--- src/rtl/mdu_pkg.sv ---
// Shared encodings for the HI/LO multiply/divide unit: op codes, FSM states, iteration count.
// Latency: n/a (definitions only).
// Backpressure: n/a (definitions only).
package mdu_pkg;

    localparam int MDU_ITERS = 32;

    typedef enum logic [2:0] {
        MDU_OP_MULT  = 3'b000,
        MDU_OP_MULTU = 3'b001,
        MDU_OP_DIV   = 3'b010,
        MDU_OP_DIVU  = 3'b011,
        MDU_OP_MTHI  = 3'b100,
        MDU_OP_MTLO  = 3'b101
    } mdu_op_e;

    typedef enum logic [1:0] {
        MDU_IDLE = 2'b00,
        MDU_RUN  = 2'b01,
        MDU_FIX  = 2'b10
    } mdu_state_e;

endpackage

--- src/rtl/mdu_div_step.sv ---
// One restoring-divide step: trial-subtract divisor from the shifted partial remainder.
// Latency: combinational.
// Backpressure: none.
module mdu_div_step #(
    parameter int WIDTH = 32
) (
    input  logic [WIDTH:0]   part_rem,
    input  logic [WIDTH-1:0] divisor,
    output logic [WIDTH-1:0] next_rem,
    output logic             q_bit
);

    logic [WIDTH-1:0] diff;

    // When the subtraction succeeds the true difference is below the divisor, so W bits suffice.
    always_comb begin
        q_bit    = (part_rem >= {1'b0, divisor});
        diff     = part_rem[WIDTH-1:0] - divisor;
        next_rem = q_bit ? diff : part_rem[WIDTH-1:0];
    end

endmodule

--- src/rtl/mult_div_unit.sv ---
// Iterative HI/LO multiply/divide unit (radix-2); optional abort port under MDU_ABORT_EN.
// Latency: WIDTH+2 cycles start-to-done (2 for divide by zero); MTHI/MTLO write in one cycle.
// Backpressure: busy high while an operation is in flight; start is ignored, not queued.
module mult_div_unit
    import mdu_pkg::*;
#(
    parameter int WIDTH = MDU_ITERS
) (
    input  logic             clk,
    input  logic             reset,
    input  logic             start,
    input  logic [2:0]       op,
    input  logic [WIDTH-1:0] operand_a,
    input  logic [WIDTH-1:0] operand_b,
`ifdef MDU_ABORT_EN
    input  logic             abort,
`endif
    output logic             busy,
    output logic             done,
    output logic [WIDTH-1:0] hi,
    output logic [WIDTH-1:0] lo
);

    localparam int CW = $clog2(WIDTH) + 1;

    mdu_state_e           state_q, state_d;
    logic [2*WIDTH-1:0]   acc_q, acc_d;
    logic [WIDTH-1:0]     b_q, b_d, hi_q, hi_d, lo_q, lo_d;
    logic [CW-1:0]        cnt_q, cnt_d;
    logic                 is_div_q, is_div_d, divz_q, divz_d;
    logic                 qsign_q, qsign_d, rsign_q, rsign_d, done_q, done_d;

    logic                 abort_req;
    logic                 op_signed, sa, sb;
    logic [WIDTH-1:0]     a_mag, b_mag, b_add, div_rem;
    logic [WIDTH:0]       mul_sum;
    logic                 div_qbit;
    logic [2*WIDTH-1:0]   mul_next, div_next, prod_fix;
    logic [WIDTH-1:0]     quot_fix, rem_fix;

`ifdef MDU_ABORT_EN
    assign abort_req = abort;
`else
    assign abort_req = 1'b0;
`endif

    // acc holds {upper, lower}: product-in-progress for multiply, {remainder, quotient} for divide.
    mdu_div_step #(.WIDTH(WIDTH)) u_div_step (
        .part_rem (acc_q[2*WIDTH-1:WIDTH-1]),
        .divisor  (b_q),
        .next_rem (div_rem),
        .q_bit    (div_qbit)
    );

    always_comb begin
        op_signed = (op == MDU_OP_MULT) || (op == MDU_OP_DIV);
        sa        = op_signed & operand_a[WIDTH-1];
        sb        = op_signed & operand_b[WIDTH-1];
        a_mag     = sa ? -operand_a : operand_a;
        b_mag     = sb ? -operand_b : operand_b;

        b_add     = acc_q[0] ? b_q : {WIDTH{1'b0}};
        mul_sum   = {1'b0, acc_q[2*WIDTH-1:WIDTH]} + {1'b0, b_add};
        mul_next  = {mul_sum, acc_q[WIDTH-1:1]};
        div_next  = {div_rem, acc_q[WIDTH-2:0], div_qbit};

        prod_fix  = qsign_q ? -acc_q : acc_q;
        quot_fix  = qsign_q ? -acc_q[WIDTH-1:0] : acc_q[WIDTH-1:0];
        rem_fix   = rsign_q ? -acc_q[2*WIDTH-1:WIDTH] : acc_q[2*WIDTH-1:WIDTH];
    end

    always_comb begin
        state_d  = state_q;
        acc_d    = acc_q;
        b_d      = b_q;
        cnt_d    = cnt_q;
        hi_d     = hi_q;
        lo_d     = lo_q;
        is_div_d = is_div_q;
        divz_d   = divz_q;
        qsign_d  = qsign_q;
        rsign_d  = rsign_q;
        done_d   = 1'b0;

        case (state_q)
            MDU_IDLE: begin
                if (start) begin
                    case (op)
                        MDU_OP_MULT, MDU_OP_MULTU, MDU_OP_DIV, MDU_OP_DIVU: begin
                            acc_d    = {{WIDTH{1'b0}}, a_mag};
                            b_d      = b_mag;
                            cnt_d    = '0;
                            is_div_d = op[1];
                            divz_d   = 1'b0;
                            qsign_d  = sa ^ sb;
                            rsign_d  = sa;
                            state_d  = MDU_RUN;
                            // Divide by zero bypasses RUN; acc carries the final {hi, lo}.
                            if (op[1] && (operand_b == '0)) begin
                                divz_d  = 1'b1;
                                acc_d   = {operand_a, {WIDTH{1'b1}}};
                                state_d = MDU_FIX;
                            end
                        end
                        MDU_OP_MTHI: hi_d = operand_a;
                        MDU_OP_MTLO: lo_d = operand_a;
                        default: ;
                    endcase
                end
            end
            MDU_RUN: begin
                acc_d = is_div_q ? div_next : mul_next;
                cnt_d = cnt_q + CW'(1);
                if (cnt_q == CW'(WIDTH - 1)) begin
                    state_d = MDU_FIX;
                end
            end
            MDU_FIX: begin
                if (divz_q) begin
                    hi_d = acc_q[2*WIDTH-1:WIDTH];
                    lo_d = acc_q[WIDTH-1:0];
                end else if (is_div_q) begin
                    hi_d = rem_fix;
                    lo_d = quot_fix;
                end else begin
                    hi_d = prod_fix[2*WIDTH-1:WIDTH];
                    lo_d = prod_fix[WIDTH-1:0];
                end
                done_d  = 1'b1;
                state_d = MDU_IDLE;
            end
            default: state_d = MDU_IDLE;
        endcase

        if (abort_req && (state_q != MDU_IDLE)) begin
            state_d = MDU_IDLE;
            hi_d    = hi_q;
            lo_d    = lo_q;
            done_d  = 1'b0;
        end
    end

    always_ff @(posedge clk) begin
        if (!reset) begin
            state_q  <= MDU_IDLE;
            acc_q    <= '0;
            b_q      <= '0;
            cnt_q    <= '0;
            hi_q     <= '0;
            lo_q     <= '0;
            is_div_q <= 1'b0;
            divz_q   <= 1'b0;
            qsign_q  <= 1'b0;
            rsign_q  <= 1'b0;
            done_q   <= 1'b0;
        end else begin
            state_q  <= state_d;
            acc_q    <= acc_d;
            b_q      <= b_d;
            cnt_q    <= cnt_d;
            hi_q     <= hi_d;
            lo_q     <= lo_d;
            is_div_q <= is_div_d;
            divz_q   <= divz_d;
            qsign_q  <= qsign_d;
            rsign_q  <= rsign_d;
            done_q   <= done_d;
        end
    end

    assign busy = (state_q != MDU_IDLE);
    assign done = done_q;
    assign hi   = hi_q;
    assign lo   = lo_q;

endmodule

--- config.mk ---
export PLATFORM = asap7
export DESIGN_NAME = mult_div_unit
export DESIGN_NICKNAME = d
export VERILOG_FILES = /design/src/rtl/mdu_pkg.sv /design/src/rtl/mdu_div_step.sv /design/src/rtl/mult_div_unit.sv
export SDC_FILE = /design/constraint.sdc
export NUM_CORES = 1
export LEC_CHECK = 0
export BUFFER_PORTS_ARGS = -buffer_cell BUFx2_ASAP7_75t_R
export CORE_MARGIN = 1.2
export CORE_UTILIZATION = 65
export CORNER = WC
export CTS_CLUSTER_SIZE = 24
export DETAILED_ROUTE_END_ITERATION = 8
export PLACE_DENSITY = 0.95
export REMOVE_ABC_BUFFERS = 1
export SKIP_CTS_REPAIR_TIMING = 1
export SYNTH_ARGS = -nofsm -noshare
export SYNTH_HDL_FRONTEND = slang
export SYNTH_HIERARCHICAL = 1
export SYNTH_MINIMUM_KEEP_SIZE = 0
export SYNTH_SLANG_ARGS = --single-unit
--- constraint.sdc ---
# times in ps, capacitances in fF
create_clock -name clk -period 2540 [get_ports clk]
set_clock_uncertainty 20 [all_clocks]
set_input_delay 381 -clock clk [delete_from_list [all_inputs] [get_ports clk]]
set_output_delay 381 -clock clk [all_outputs]
set_load 2 [all_outputs]
# After elaboration in Yosys (flattened, before gate mapping)
# Cells that the tools add are included.
[word_totals] ff_bits=173 inputBits=70 out_inout_bits=66 word_cells=82
[op_classes] n_addsub=8 magnitude_cmp=1 eq_ne=13 mux=32 bitwise_logic=3 n_reduce_logical=14
[ops] cell="$mux 32" count=14
[ops] cell="$mux 64" count=5
[ops] cell="$neg 32->32" count=4
[ops] cell="$pmux 32 s2" count=2
[ops] cell="$pmux 64 s2" count=1
[ops] cell="$neg 64->64" count=1
[ops] cell="$add 32x32->33" count=1
[ops] cell="$ge 33x32->1" count=1
[ops] cell="$logic_not 32->1" count=1
[ops] cell="$sub 32x32->32" count=1
[ops] cell="$reduce_and 3->1" count=5
[ops] cell="$mux 6" count=2
[ops] cell="$pmux 6 s2" count=1
[ops] cell="$mux 2" count=4
[ops] cell="$add 6x1->6 const B" count=1
[ops] cell="$eq 3x2->1 const B" count=2
[ops] cell="$eq 3x3->1 const B" count=2
[ops] cell="$eq 6x5->1 const B" count=1
[ops] cell="$ne 2x1->1 const B" count=3
[ops] cell="$reduce_bool 2->1" count=3
[ops] cell="$ne 2x2->1 const B" count=2
[ops] cell="$pmux 2 s2" count=1
[ops] cell="$reduce_or 4->1" count=1
[ops] cell="$eq 3x1->1 const B" count=1
[ops] cell="9 further kinds" count=11

# Logic depth before layout (Yosys ltp)
# Gate-level depths: netlist (run 1).
[logic_depth] depth_word=8 depth_mapped=20 mapped_depth_nobuf=16

# By module
# Netlist (run 1), hierarchy kept.
[by_module_without_submodules] mod="mult_div_unit" instances=1 cells_each=2161 area_per_inst_um2=240.964 seq_area_each_um2=50.447
[by_module_without_submodules] mod="mdu_div_step" instances=1 cells_each=444 area_per_inst_um2=48.012 seq_area_each_um2=0.000

# Worst setup path after synthesis (run 1)
# No wires, ideal clock.
[synth_timing] kind="input to register" startpoint="input operand_b[4]" endpoint="register b_q[27]" setup_time_ps=27.6 arrival_time_ps=1053.8 required_ps=2492.4 path_slack_ps=1438.6 path_stages=10 n_path_buf=1 cell_sequence="OR5x1 OR5x1 OR5x1 OR5x1 OR4x1 OR3x1 OA21x2 XOR2x2 OA211x2 BUFx2"
[synth_via] elab_chain_len=2
[synth_rtl] item="start: declaration" line_no="mult_div_unit.sv:14" source="input logic [WIDTH-1:0] operand_b,"
[synth_rtl] item="$neg 32->32" line_no="mult_div_unit.sv:60" source="b_mag = sb ? -operand_b : operand_b;"
[synth_rtl] item="$mux 32" line_no="mult_div_unit.sv:60"
[synth_rtl] item="end signal: assignment" line_no="mult_div_unit.sv:147" source="b_q <= '0;"
[synth_rtl] item="end signal: assignment" line_no="mult_div_unit.sv:159" source="b_q <= b_d;"
[synth_rtl] item="end: declaration" line_no="mult_div_unit.sv:28" source="logic [WIDTH-1:0] b_q, b_d, hi_q, hi_d, lo_q, lo_d;"
# No other way between the ends.
# A chain may end at the register's enable or synchronous reset.

# Final worst setup path (run 1)
[layout_timing] startpoint="input operand_b[3]" endpoint="register acc_q[63]"
[layout_via] elab_chain_len=6
[layout_rtl] item="$logic_not 32->1" line_no="mult_div_unit.sv:99" source="if (op[1] && (operand_b == '0)) begin"
[layout_rtl] item="$logic_and 1x1->1" line_no="mult_div_unit.sv:99"
[layout_rtl] item="$mux 64" line_no="mult_div_unit.sv:99"
[layout_rtl] item="$mux 64" line_no="mult_div_unit.sv:88" source="case (op)"
[layout_rtl] item="$mux 64" line_no="mult_div_unit.sv:87" source="if (start) begin"
[layout_rtl] item="$pmux 64 s2" line_no="mult_div_unit.sv:85" source="case (state_q)"
[layout_rtl] item="end signal: assignment" line_no="mult_div_unit.sv:146" source="acc_q <= '0;"
[layout_rtl] item="end signal: assignment" line_no="mult_div_unit.sv:158" source="acc_q <= acc_d;"
[layout_rtl] item="end: declaration" line_no="mult_div_unit.sv:27" source="logic [2*WIDTH-1:0] acc_q, acc_d;"
# No other way between the ends. The select of a mux whose other input is x is not followed.

==> impl_metrics.prom, run 1 <==
# TYPE chip_impl_metric gauge
chip_impl_info{name="critPathLaunchType",value="input port"} 1
chip_impl_metric{name="avgSynthCellArea",unit="um2"} 0.111
chip_impl_metric{name="grt_start_max_net_pins",unit=""} 62
chip_impl_metric{name="io_buffer_count",unit=""} 135
chip_impl_metric{name="fin_hold_ws",unit="ps"} 78.9
chip_impl_metric{name="filler_cell_count",unit=""} 2034
chip_impl_metric{name="synth.ff_latch_count",unit=""} 173
chip_impl_metric{name="post_synthesis_to_final_layout_area_growth",unit="%"} -0.752
chip_impl_metric{name="fp.coreArea",unit="um2"} 437
chip_impl_metric{name="vias_per_cell",unit=""} 9.04
chip_impl_metric{name="slew_viol_final",unit=""} 0
chip_impl_metric{name="die-area",unit="um2"} 552
chip_impl_metric{name="wl_m4",unit="mm"} 1.15
chip_impl_metric{name="postRouteAntennaNets",unit=""} 0
chip_impl_metric{name="reg_to_reg_setup_timing_slack",unit="ps"} 1491
chip_impl_metric{name="comb_power_share",unit=""} 0.539
chip_impl_metric{name="timing.reg2reg.worst_path_depth",unit=""} 15
chip_impl_metric{name="required",unit="ps"} 2625
chip_impl_metric{name="hold_viol",unit=""} 0
chip_impl_metric{name="ios",unit=""} 136
chip_impl_metric{name="die_w",unit="um"} 23.5
chip_impl_metric{name="timing.final.setup_violations",unit=""} 0
chip_impl_metric{name="finalPower",unit="mW"} 0.316
chip_impl_metric{name="p_per_area",unit="nW/um2"} 1100
chip_impl_info{name="rsz0062_at_grt",value="no"} 1
chip_impl_metric{name="share_clk_of_total_power",unit=""} 0.181
chip_impl_metric{name="floorplan.die.height",unit="um"} 23.5
chip_impl_metric{name="vdd.ir_drop.worst",unit="V"} 0.000617
chip_impl_metric{name="yosys.area.top_type_share",unit=""} 0.175
chip_impl_info{name="min-delay-path-class",value="flop to flop"} 1
chip_impl_info{name="yosysTopAreaCell",value="DFFHQNx1_ASAP7_75t_R"} 1
chip_impl_metric{name="first_pass_iters",unit=""} 6
chip_impl_metric{name="final-seq-area",unit="um2"} 50.5
chip_impl_metric{name="final_period_minus_worst_setup_slack",unit="ps"} 1053
chip_impl_metric{name="synthesis.instances",unit=""} 2605
chip_impl_info{name="synth_flop_cell",value="DFFHQNx1_ASAP7_75t_R"} 1
chip_impl_info{name="mostFrequentLayoutCell",value="AO21x1_ASAP7_75t_R"} 1
chip_impl_metric{name="worst-path-max-fanout",unit=""} 46
chip_impl_metric{name="detailroute.via_count",unit=""} 23700
chip_impl_metric{name="cts_max_level",unit=""} 4
chip_impl_metric{name="switchingPower",unit="mW"} 0.119
chip_impl_metric{name="asyncSetResetFlopFracSynth",unit=""} 0
chip_impl_metric{name="tritoncts_num_sinks",unit=""} 173
chip_impl_metric{name="fmaxAchievable",unit="GHz"} 0.950
chip_impl_metric{name="fin_crit_sh",unit=""} 0.415
chip_impl_metric{name="cts_made_buffers",unit=""} 17
chip_impl_info{name="synth_area_leaders",value="DFFHQNx1_ASAP7_75t_R, XNOR2x2_ASAP7_75t_R, BUFx2_ASAP7_75t_R"} 1
chip_impl_info{name="cts-root-buf",value="BUFx4_ASAP7_75t_R"} 1
chip_impl_metric{name="drc_errors",unit=""} 0
chip_impl_metric{name="diodes",unit=""} 0
chip_impl_metric{name="power.share.switching",unit=""} 0.378
chip_impl_metric{name="multi_input_comb_area",unit="um2"} 205
chip_impl_metric{name="grt_first_pass_wirelength",unit="mm"} 10.8
chip_impl_info{name="status",value="completed"} 1
chip_impl_metric{name="transition_at_the_pin_with_the_smallest_max_transition_slack",unit="ps"} 265
chip_impl_metric{name="m3_length",unit="mm"} 3.58
chip_impl_info{name="crit_start",value="operand_b[3]"} 1
chip_impl_info{name="worst-setup-path-type",value="input port to flop"} 1
chip_impl_metric{name="ys_warn_count",unit=""} 33
chip_impl_metric{name="gr-total-overflow",unit=""} 0
chip_impl_metric{name="internal_power",unit="mW"} 0.193
chip_impl_metric{name="sequential_share_of_the_synthesized_area",unit=""} 0.175
chip_impl_metric{name="worst_slew_margin_rel",unit=""} 0.172
chip_impl_metric{name="setup_tns_final",unit="ps"} 0
chip_impl_metric{name="synth.lib_cells_used.distinct",unit=""} 42
chip_impl_info{name="end_kind",value="flop"} 1
chip_impl_metric{name="initial_core_util",unit=""} 0.662
chip_impl_metric{name="grt_pass1_vias",unit=""} 21000
chip_impl_metric{name="seq_power_share",unit=""} 0.281
chip_impl_metric{name="grt_util_all_layers",unit=""} 0.150
chip_impl_metric{name="clock_latency",unit="ps"} 136
chip_impl_metric{name="routedLengthm2",unit="mm"} 2.17
chip_impl_info{name="cts_tree",value="done"} 1
chip_impl_metric{name="dpl_wire_length",unit="mm"} 5.44
chip_impl_info{name="rr_startpoint",value="acc_q[58]$_SDFFE_PN0P_"} 1
chip_impl_metric{name="max_cap_viol_count",unit=""} 0
chip_impl_metric{name="final_layout_size_suffix_gt1_frac",unit=""} 0.426
chip_impl_metric{name="dr.first_iter.drc_count",unit=""} 765
chip_impl_metric{name="synth_area",unit="um2"} 289
chip_impl_metric{name="clk_transition_reported_paths",unit="ps"} 27
chip_impl_info{name="critical_register_to_register_path_endpoint",value="acc_q[38]$_SDFFE_PN0P_"} 1
chip_impl_metric{name="nNetsFinal",unit=""} 2532
chip_impl_info{name="final_cell_mix",value="AO21x1_ASAP7_75t_R, INVx1_ASAP7_75t_R, NAND2x1_ASAP7_75t_R, AND2x2_ASAP7_75t_R, DFFHQNx1_ASAP7_75t_R"} 1
chip_impl_metric{name="wp_data_arrival",unit="ps"} 1138
chip_impl_info{name="crit_end",value="acc_q[63]$_SDFFE_PN0P_"} 1
chip_impl_metric{name="largest_buffer_count_on_any_clock_path",unit=""} 2
chip_impl_metric{name="wirelength",unit="mm"} 7.15
chip_impl_metric{name="post_drt_wl_per_cell",unit="um"} 2.72
chip_impl_metric{name="rows",unit=""} 77
chip_impl_metric{name="finalWeightedCongestion",unit=""} 0.679
chip_impl_metric{name="power_leakage",unit="nW"} 3670
[worst max-delay path, cell delays in order]
cell,delay (ps)
BUFx2_ASAP7_75t_R,29
OR5x1_ASAP7_75t_R,89
OR5x1_ASAP7_75t_R,101
OR5x1_ASAP7_75t_R,98
OR5x1_ASAP7_75t_R,104
NOR2x1_ASAP7_75t_R,39
BUFx2_ASAP7_75t_R,127
AND2x2_ASAP7_75t_R,68
OR3x1_ASAP7_75t_R,25
OA211x2_ASAP7_75t_R,39
OA21x2_ASAP7_75t_R,33
[worst min-delay path by stage]
stage	startpoint	end	slack (ps)	cells past startpoint
4_1_cts	cnt_q[4]$_SDFFE_PN0P_	cnt_q[4]$_SDFFE_PN0P_	78	2
3_5_place_dp	cnt_q[4]$_SDFFE_PN0P_	cnt_q[4]$_SDFFE_PN0P_	77	2
5_1_grt	cnt_q[4]$_SDFFE_PN0P_	cnt_q[4]$_SDFFE_PN0P_	80	2
2_1_floorplan	cnt_q[4]$_SDFFE_PN0P_	cnt_q[4]$_SDFFE_PN0P_	74	2
6_report	cnt_q[4]$_SDFFE_PN0P_	cnt_q[4]$_SDFFE_PN0P_	79	2
3_3_place_gp	cnt_q[4]$_SDFFE_PN0P_	cnt_q[4]$_SDFFE_PN0P_	76	2
[power by group through the flow]
stage / sequential (mW) / clock [mW] / combinational (mW)
CTS: 0.0883 / 0.0565 / 0.167
global placement: 0.0900 / 0 / 0.163
global route: 0.0892 / 0.0588 / 0.175
floorplan: 0.0882 / 0 / 0.144
finish: 0.0888 / 0.0571 / 0.170
detailed placement: 0.0904 / 0 / 0.167
[state kept, by name, summed over array words and instances, names as in the netlist]
signal    flops
cnt_q         6
hi           32
b_q          32
state_q       2
done          1
divz_q        1
rsign_q       1
qsign_q       1
is_div_q      1
lo           32
acc_q        64
[cell usage after synthesis, drive strengths merged, types with 43 or more instances]
| cell | n |
|---|---|
| AND2 | 185 |
| AND3 | 99 |
| AND4 | 44 |
| AO21 | 238 |
| AO221 | 54 |
| AO32 | 67 |
| BUF | 319 |
| DFFHQN | 173 |
| INV | 233 |
| MAJ | 43 |
| NAND2 | 204 |
| NOR2 | 54 |
| OA21 | 170 |
| OA211 | 149 |
| OAI21 | 54 |
| OR2 | 53 |
| OR3 | 102 |
| XNOR2 | 165 |
| XOR2 | 73 |
[per-layer routing]
| layer | vias up | GRT usage | share of wire |
|---|---|---|---|
| M5 | 10 | 0.0370 | 0.036 |
| M6 | 2 | 0 | 0.00084 |
| M7 | - | 0 | 0 |
| M4 | 250 | 0.0376 | 0.16 |
| M3 | 2334 | 0.319 | 0.50 |
| M2 | 12500 | 0.329 | 0.30 |
| M1 | 8693 | - | - |
[metrics by stage]
stage	area, um2	utilization	setup WS [ps]	instances
floorplan	265	-	1197	2286
global placement	281	0.644	1375	2595
detailed placement	281	0.644	1360	2595
CTS	287	0.657	1496	2627
global route	287	0.657	1478	2627
finish	287	0.657	1487	2627
[cell families after synthesis]
logic type / count (synthesis) / share of synthesized area
flip-flops: 173 / 0.175
buffers and inverters: 552 / 0.118
XOR/XNOR: 238 / 0.132
adder cells (fa/ha/maj): 45 / 0.0209
AND/OR/NAND/NOR: 790 / 0.246
AO/OA/AOI/OAI: 807 / 0.309
[area by class of cell]
cell class	count	area share
multi-input cells	1880	0.713
inverters	233	0.0358
well taps	154	0.0157
clock buffers	23	0.0158
flip-flops and latches	173	0.176
clock inverters	9	0.00371
repair buffers	155	0.0397
No activity file was read; power rests on OpenSTA's default activity.
==> run 2: changes to the inputs <==
--- a/config.mk
+++ b/config.mk
@@ -7,11 +7,11 @@
 export LEC_CHECK = 0
 export BUFFER_PORTS_ARGS = -buffer_cell BUFx2_ASAP7_75t_R
 export CORE_MARGIN = 1.2
-export CORE_UTILIZATION = 65
+export CORE_UTILIZATION = 63
 export CORNER = WC
 export CTS_CLUSTER_SIZE = 24
 export DETAILED_ROUTE_END_ITERATION = 8
-export PLACE_DENSITY = 0.95
+export PLACE_DENSITY = 0.93
 export REMOVE_ABC_BUFFERS = 1
 export SKIP_CTS_REPAIR_TIMING = 1
 export SYNTH_ARGS = -nofsm -noshare
==> constraint.sdc (replaced) <==
# times in ps, capacitances in fF
create_clock -name clk -period 1040 [get_ports clk]
set_clock_uncertainty 20 [all_clocks]
set_input_delay 156 -clock clk [delete_from_list [all_inputs] [get_ports clk]]
set_output_delay 156 -clock clk [all_outputs]
set_load 2 [all_outputs]
==> run 2 against run 1 <==
Effect of this change: non-clock buffer count up 40; critical path depth up 5; global-route usage up 0.14 points; sequential share of layout area down 0.32 points; cell count up 1.6%; utilization down 0.64 points; clock power rose to 3.3 times the previous value; sequential cell count unchanged.
==> impl_metrics.prom, run 2 (synthesis gave the netlist of run 1 again) <==
# TYPE chip_impl_metric gauge
chip_impl_metric{name="tritoncts_num_sinks",unit=""} 173
chip_impl_info{name="worst-setup-path-type",value="flop to flop"} 1
chip_impl_metric{name="grt_first_pass_wirelength",unit="mm"} 11.1
chip_impl_metric{name="reg_to_reg_setup_timing_slack",unit="ps"} 115
chip_impl_metric{name="grt_util_all_layers",unit=""} 0.151
chip_impl_metric{name="finalWeightedCongestion",unit=""} 0.673
chip_impl_metric{name="rows",unit=""} 78
chip_impl_metric{name="wl_m4",unit="mm"} 1.20
chip_impl_metric{name="dpl_wire_length",unit="mm"} 5.56
chip_impl_info{name="hold_path_startpoint",value="reset"} 1
chip_impl_metric{name="cts_max_level",unit=""} 4
chip_impl_metric{name="placedInstanceArea",unit="um2"} 284
chip_impl_info{name="critPathLaunchType",value="flop"} 1
chip_impl_info{name="end_kind",value="flop"} 1
chip_impl_metric{name="die-area",unit="um2"} 567
chip_impl_metric{name="max_cap_viol_count",unit=""} 0
chip_impl_metric{name="clk_transition_reported_paths",unit="ps"} 22
chip_impl_info{name="final_cell_mix",value="AO21x1_ASAP7_75t_R, INVx1_ASAP7_75t_R, NAND2x1_ASAP7_75t_R, AND2x2_ASAP7_75t_R, BUFx2_ASAP7_75t_R"} 1
chip_impl_info{name="cp_slowest_cell",value="DFFHQNx1_ASAP7_75t_R"} 1
chip_impl_metric{name="place_ws",unit="ps"} 119
chip_impl_metric{name="wp_data_arrival",unit="ps"} 1011
chip_impl_metric{name="grt_pass1_vias",unit=""} 21300
chip_impl_metric{name="dr.first_iter.drc_count",unit=""} 746
chip_impl_info{name="min-delay-path-class",value="input port to flop"} 1
chip_impl_metric{name="fmaxAchievable",unit="GHz"} 1.08
chip_impl_metric{name="fp.coreArea",unit="um2"} 449
chip_impl_metric{name="fin_crit_sh",unit=""} 0.889
chip_impl_metric{name="die_w",unit="um"} 23.8
chip_impl_info{name="critical_register_to_register_path_endpoint",value="acc_q[56]$_SDFFE_PN0P_"} 1
chip_impl_metric{name="m3_length",unit="mm"} 3.67
chip_impl_info{name="holdPathEnd",value="acc_q[17]$_SDFFE_PN0P_"} 1
chip_impl_info{name="crit_path_cell_trace",value="INVx1 -> INVx2 -> AO221x1 -> AO222x2 -> AND2x2 -> OAI21x1 -> AO211x2 -> AOI21x1 -> INVx2 -> BUFx2 -> AND2x2 -> XNOR2x2 -> AO221x1 -> INVx1 -> NAND2x1 -> OA21x2"} 1
chip_impl_metric{name="hold_viol",unit=""} 0
chip_impl_info{name="cts-root-buf",value="BUFx8_ASAP7_75t_R"} 1
chip_impl_metric{name="postRouteAntennaNets",unit=""} 0
chip_impl_metric{name="p_per_area",unit="nW/um2"} 2810
chip_impl_metric{name="largest_buffer_count_on_any_clock_path",unit=""} 2
chip_impl_metric{name="fin_hold_ws",unit="ps"} 74.8
chip_impl_info{name="mostFrequentLayoutCell",value="AO21x1_ASAP7_75t_R"} 1
chip_impl_metric{name="filler_cell_count",unit=""} 2108
chip_impl_metric{name="slew_viol_final",unit=""} 0
chip_impl_metric{name="transition_at_the_pin_with_the_smallest_max_transition_slack",unit="ps"} 277
chip_impl_metric{name="nNetsFinal",unit=""} 2572
chip_impl_metric{name="final.setup.worst_slack",unit="ps"} 115
chip_impl_metric{name="number_of_flip_flops_under_the_largest_register_name",unit=""} 64
chip_impl_info{name="status",value="completed"} 1
chip_impl_metric{name="worstHoldPathCells",unit=""} 2
chip_impl_metric{name="first_pass_iters",unit=""} 4
chip_impl_metric{name="grt_start_max_net_pins",unit=""} 71
chip_impl_metric{name="vdd.ir_drop.worst",unit="V"} 0.00171
chip_impl_metric{name="post_synthesis_to_final_layout_area_growth",unit="%"} 1.09
chip_impl_metric{name="detailroute.via_count",unit=""} 24000
chip_impl_metric{name="routedLengthm2",unit="mm"} 2.22
chip_impl_metric{name="final_design_area_no_fill",unit="um2"} 292
chip_impl_metric{name="wirelength",unit="mm"} 7.32
chip_impl_metric{name="final_period_minus_worst_setup_slack",unit="ps"} 925
chip_impl_metric{name="worst-path-max-fanout",unit=""} 26
chip_impl_info{name="top_register",value="acc_q"} 1
chip_impl_metric{name="ios",unit=""} 136
chip_impl_metric{name="worst_slew_margin_rel",unit=""} 0.133
chip_impl_metric{name="timing.reg2reg.worst_path_depth",unit=""} 16
chip_impl_metric{name="critical_path_max_stage_delay",unit="ps"} 119
chip_impl_info{name="cts_tree",value="done"} 1
chip_impl_metric{name="final_layout_size_suffix_gt1_frac",unit=""} 0.435
chip_impl_metric{name="diodes",unit=""} 0
chip_impl_metric{name="cts_made_buffers",unit=""} 17
chip_impl_metric{name="power_leakage",unit="nW"} 3790
chip_impl_metric{name="clock_latency",unit="ps"} 128
chip_impl_metric{name="io_buffer_count",unit=""} 135
chip_impl_metric{name="floorplan.die.height",unit="um"} 23.8
chip_impl_metric{name="drc_errors",unit=""} 0
chip_impl_metric{name="post_drt_wl_per_cell",unit="um"} 2.74
chip_impl_metric{name="timing.final.setup_violations",unit=""} 0
chip_impl_info{name="rr_startpoint",value="acc_q[33]$_SDFFE_PN0P_"} 1
chip_impl_metric{name="initial_core_util",unit=""} 0.643
chip_impl_metric{name="required",unit="ps"} 1126
chip_impl_info{name="rsz0062_at_grt",value="no"} 1
chip_impl_metric{name="vias_per_cell",unit=""} 8.98
chip_impl_metric{name="gr-total-overflow",unit=""} 0
-- run 2: cell types whose count changed in the layout (fill, tap and decap cells not counted), sizes merged --
| cell | previous run | this run |
|---|---|---|
| BUF | 178 | 219 |
| CKINVDC | 1 | 0 |
-- run 2: per-layer routing --
metal  global-route usage  vias up  part of all wire
M7                      0        -                 0
M6                      0        0           0.00014
M5                 0.0362        4             0.031
M4                 0.0403      242              0.16
M3                  0.322     2302              0.50
M2                  0.331    12600              0.30
M1                      -     8773                 -
-- run 2: worst max-delay path: cells and delay by family (launching register included) --
kind	cells	cell delay, ps
simple gates	3	92
xor+xnor	1	53
compound gates	7	324
flops	1	119
buf+inv	5	286
-- run 2: how the worst max path moves through the flow --
stage | from | endpoint | slack, ps
after floorplan | acc_q[0]$_SDFFE_PN0P_ | acc_q[61]$_SDFFE_PN0P_ | -303
after global placement | operand_b[3] | b_q[27]$_SDFFE_PN0P_ | 125
after global routing | acc_q[33]$_SDFFE_PN0P_ | acc_q[56]$_SDFFE_PN0P_ | 107
after detailed placement | operand_b[3] | b_q[29]$_SDFFE_PN0P_ | 119
final | acc_q[33]$_SDFFE_PN0P_ | acc_q[56]$_SDFFE_PN0P_ | 115
after CTS | acc_q[33]$_SDFFE_PN0P_ | acc_q[56]$_SDFFE_PN0P_ | 146
-- run 2: through the flow --
stage | std cells | setup TNS [ps] | util | total power, mW
after floorplan | 2286 | -6544 | - | 0.561
after global placement | 2637 | 0 | 0.633 | 0.621
after detailed placement | 2637 | 0 | 0.633 | 0.629
after CTS | 2669 | 0 | 0.650 | 0.812
after global routing | 2669 | 0 | 0.650 | 0.838
final | 2669 | 0 | 0.650 | 0.821
-- run 2: cell type report --
type                       count  area (um2)  area share
inverter                     233        10.3      0.0352
timing repair buffer         195        14.5      0.0497
clock inverter                 8       0.773     0.00265
sequential                   173        50.5       0.173
clock buffer                  24        6.94      0.0238
multi-input combinational   1880         205       0.700
tap                          156        4.55      0.0156
-- run 2: where the power goes --
| group | internal (mW) | total (mW) | switching, mW |
|---|---|---|---|
| Combinational | 0.220 | 0.426 | 0.203 |
| Sequential | 0.180 | 0.208 | 0.0272 |
| Clock | 0.116 | 0.187 | 0.0710 |
| Total | 0.516 | 0.821 | 0.302 |
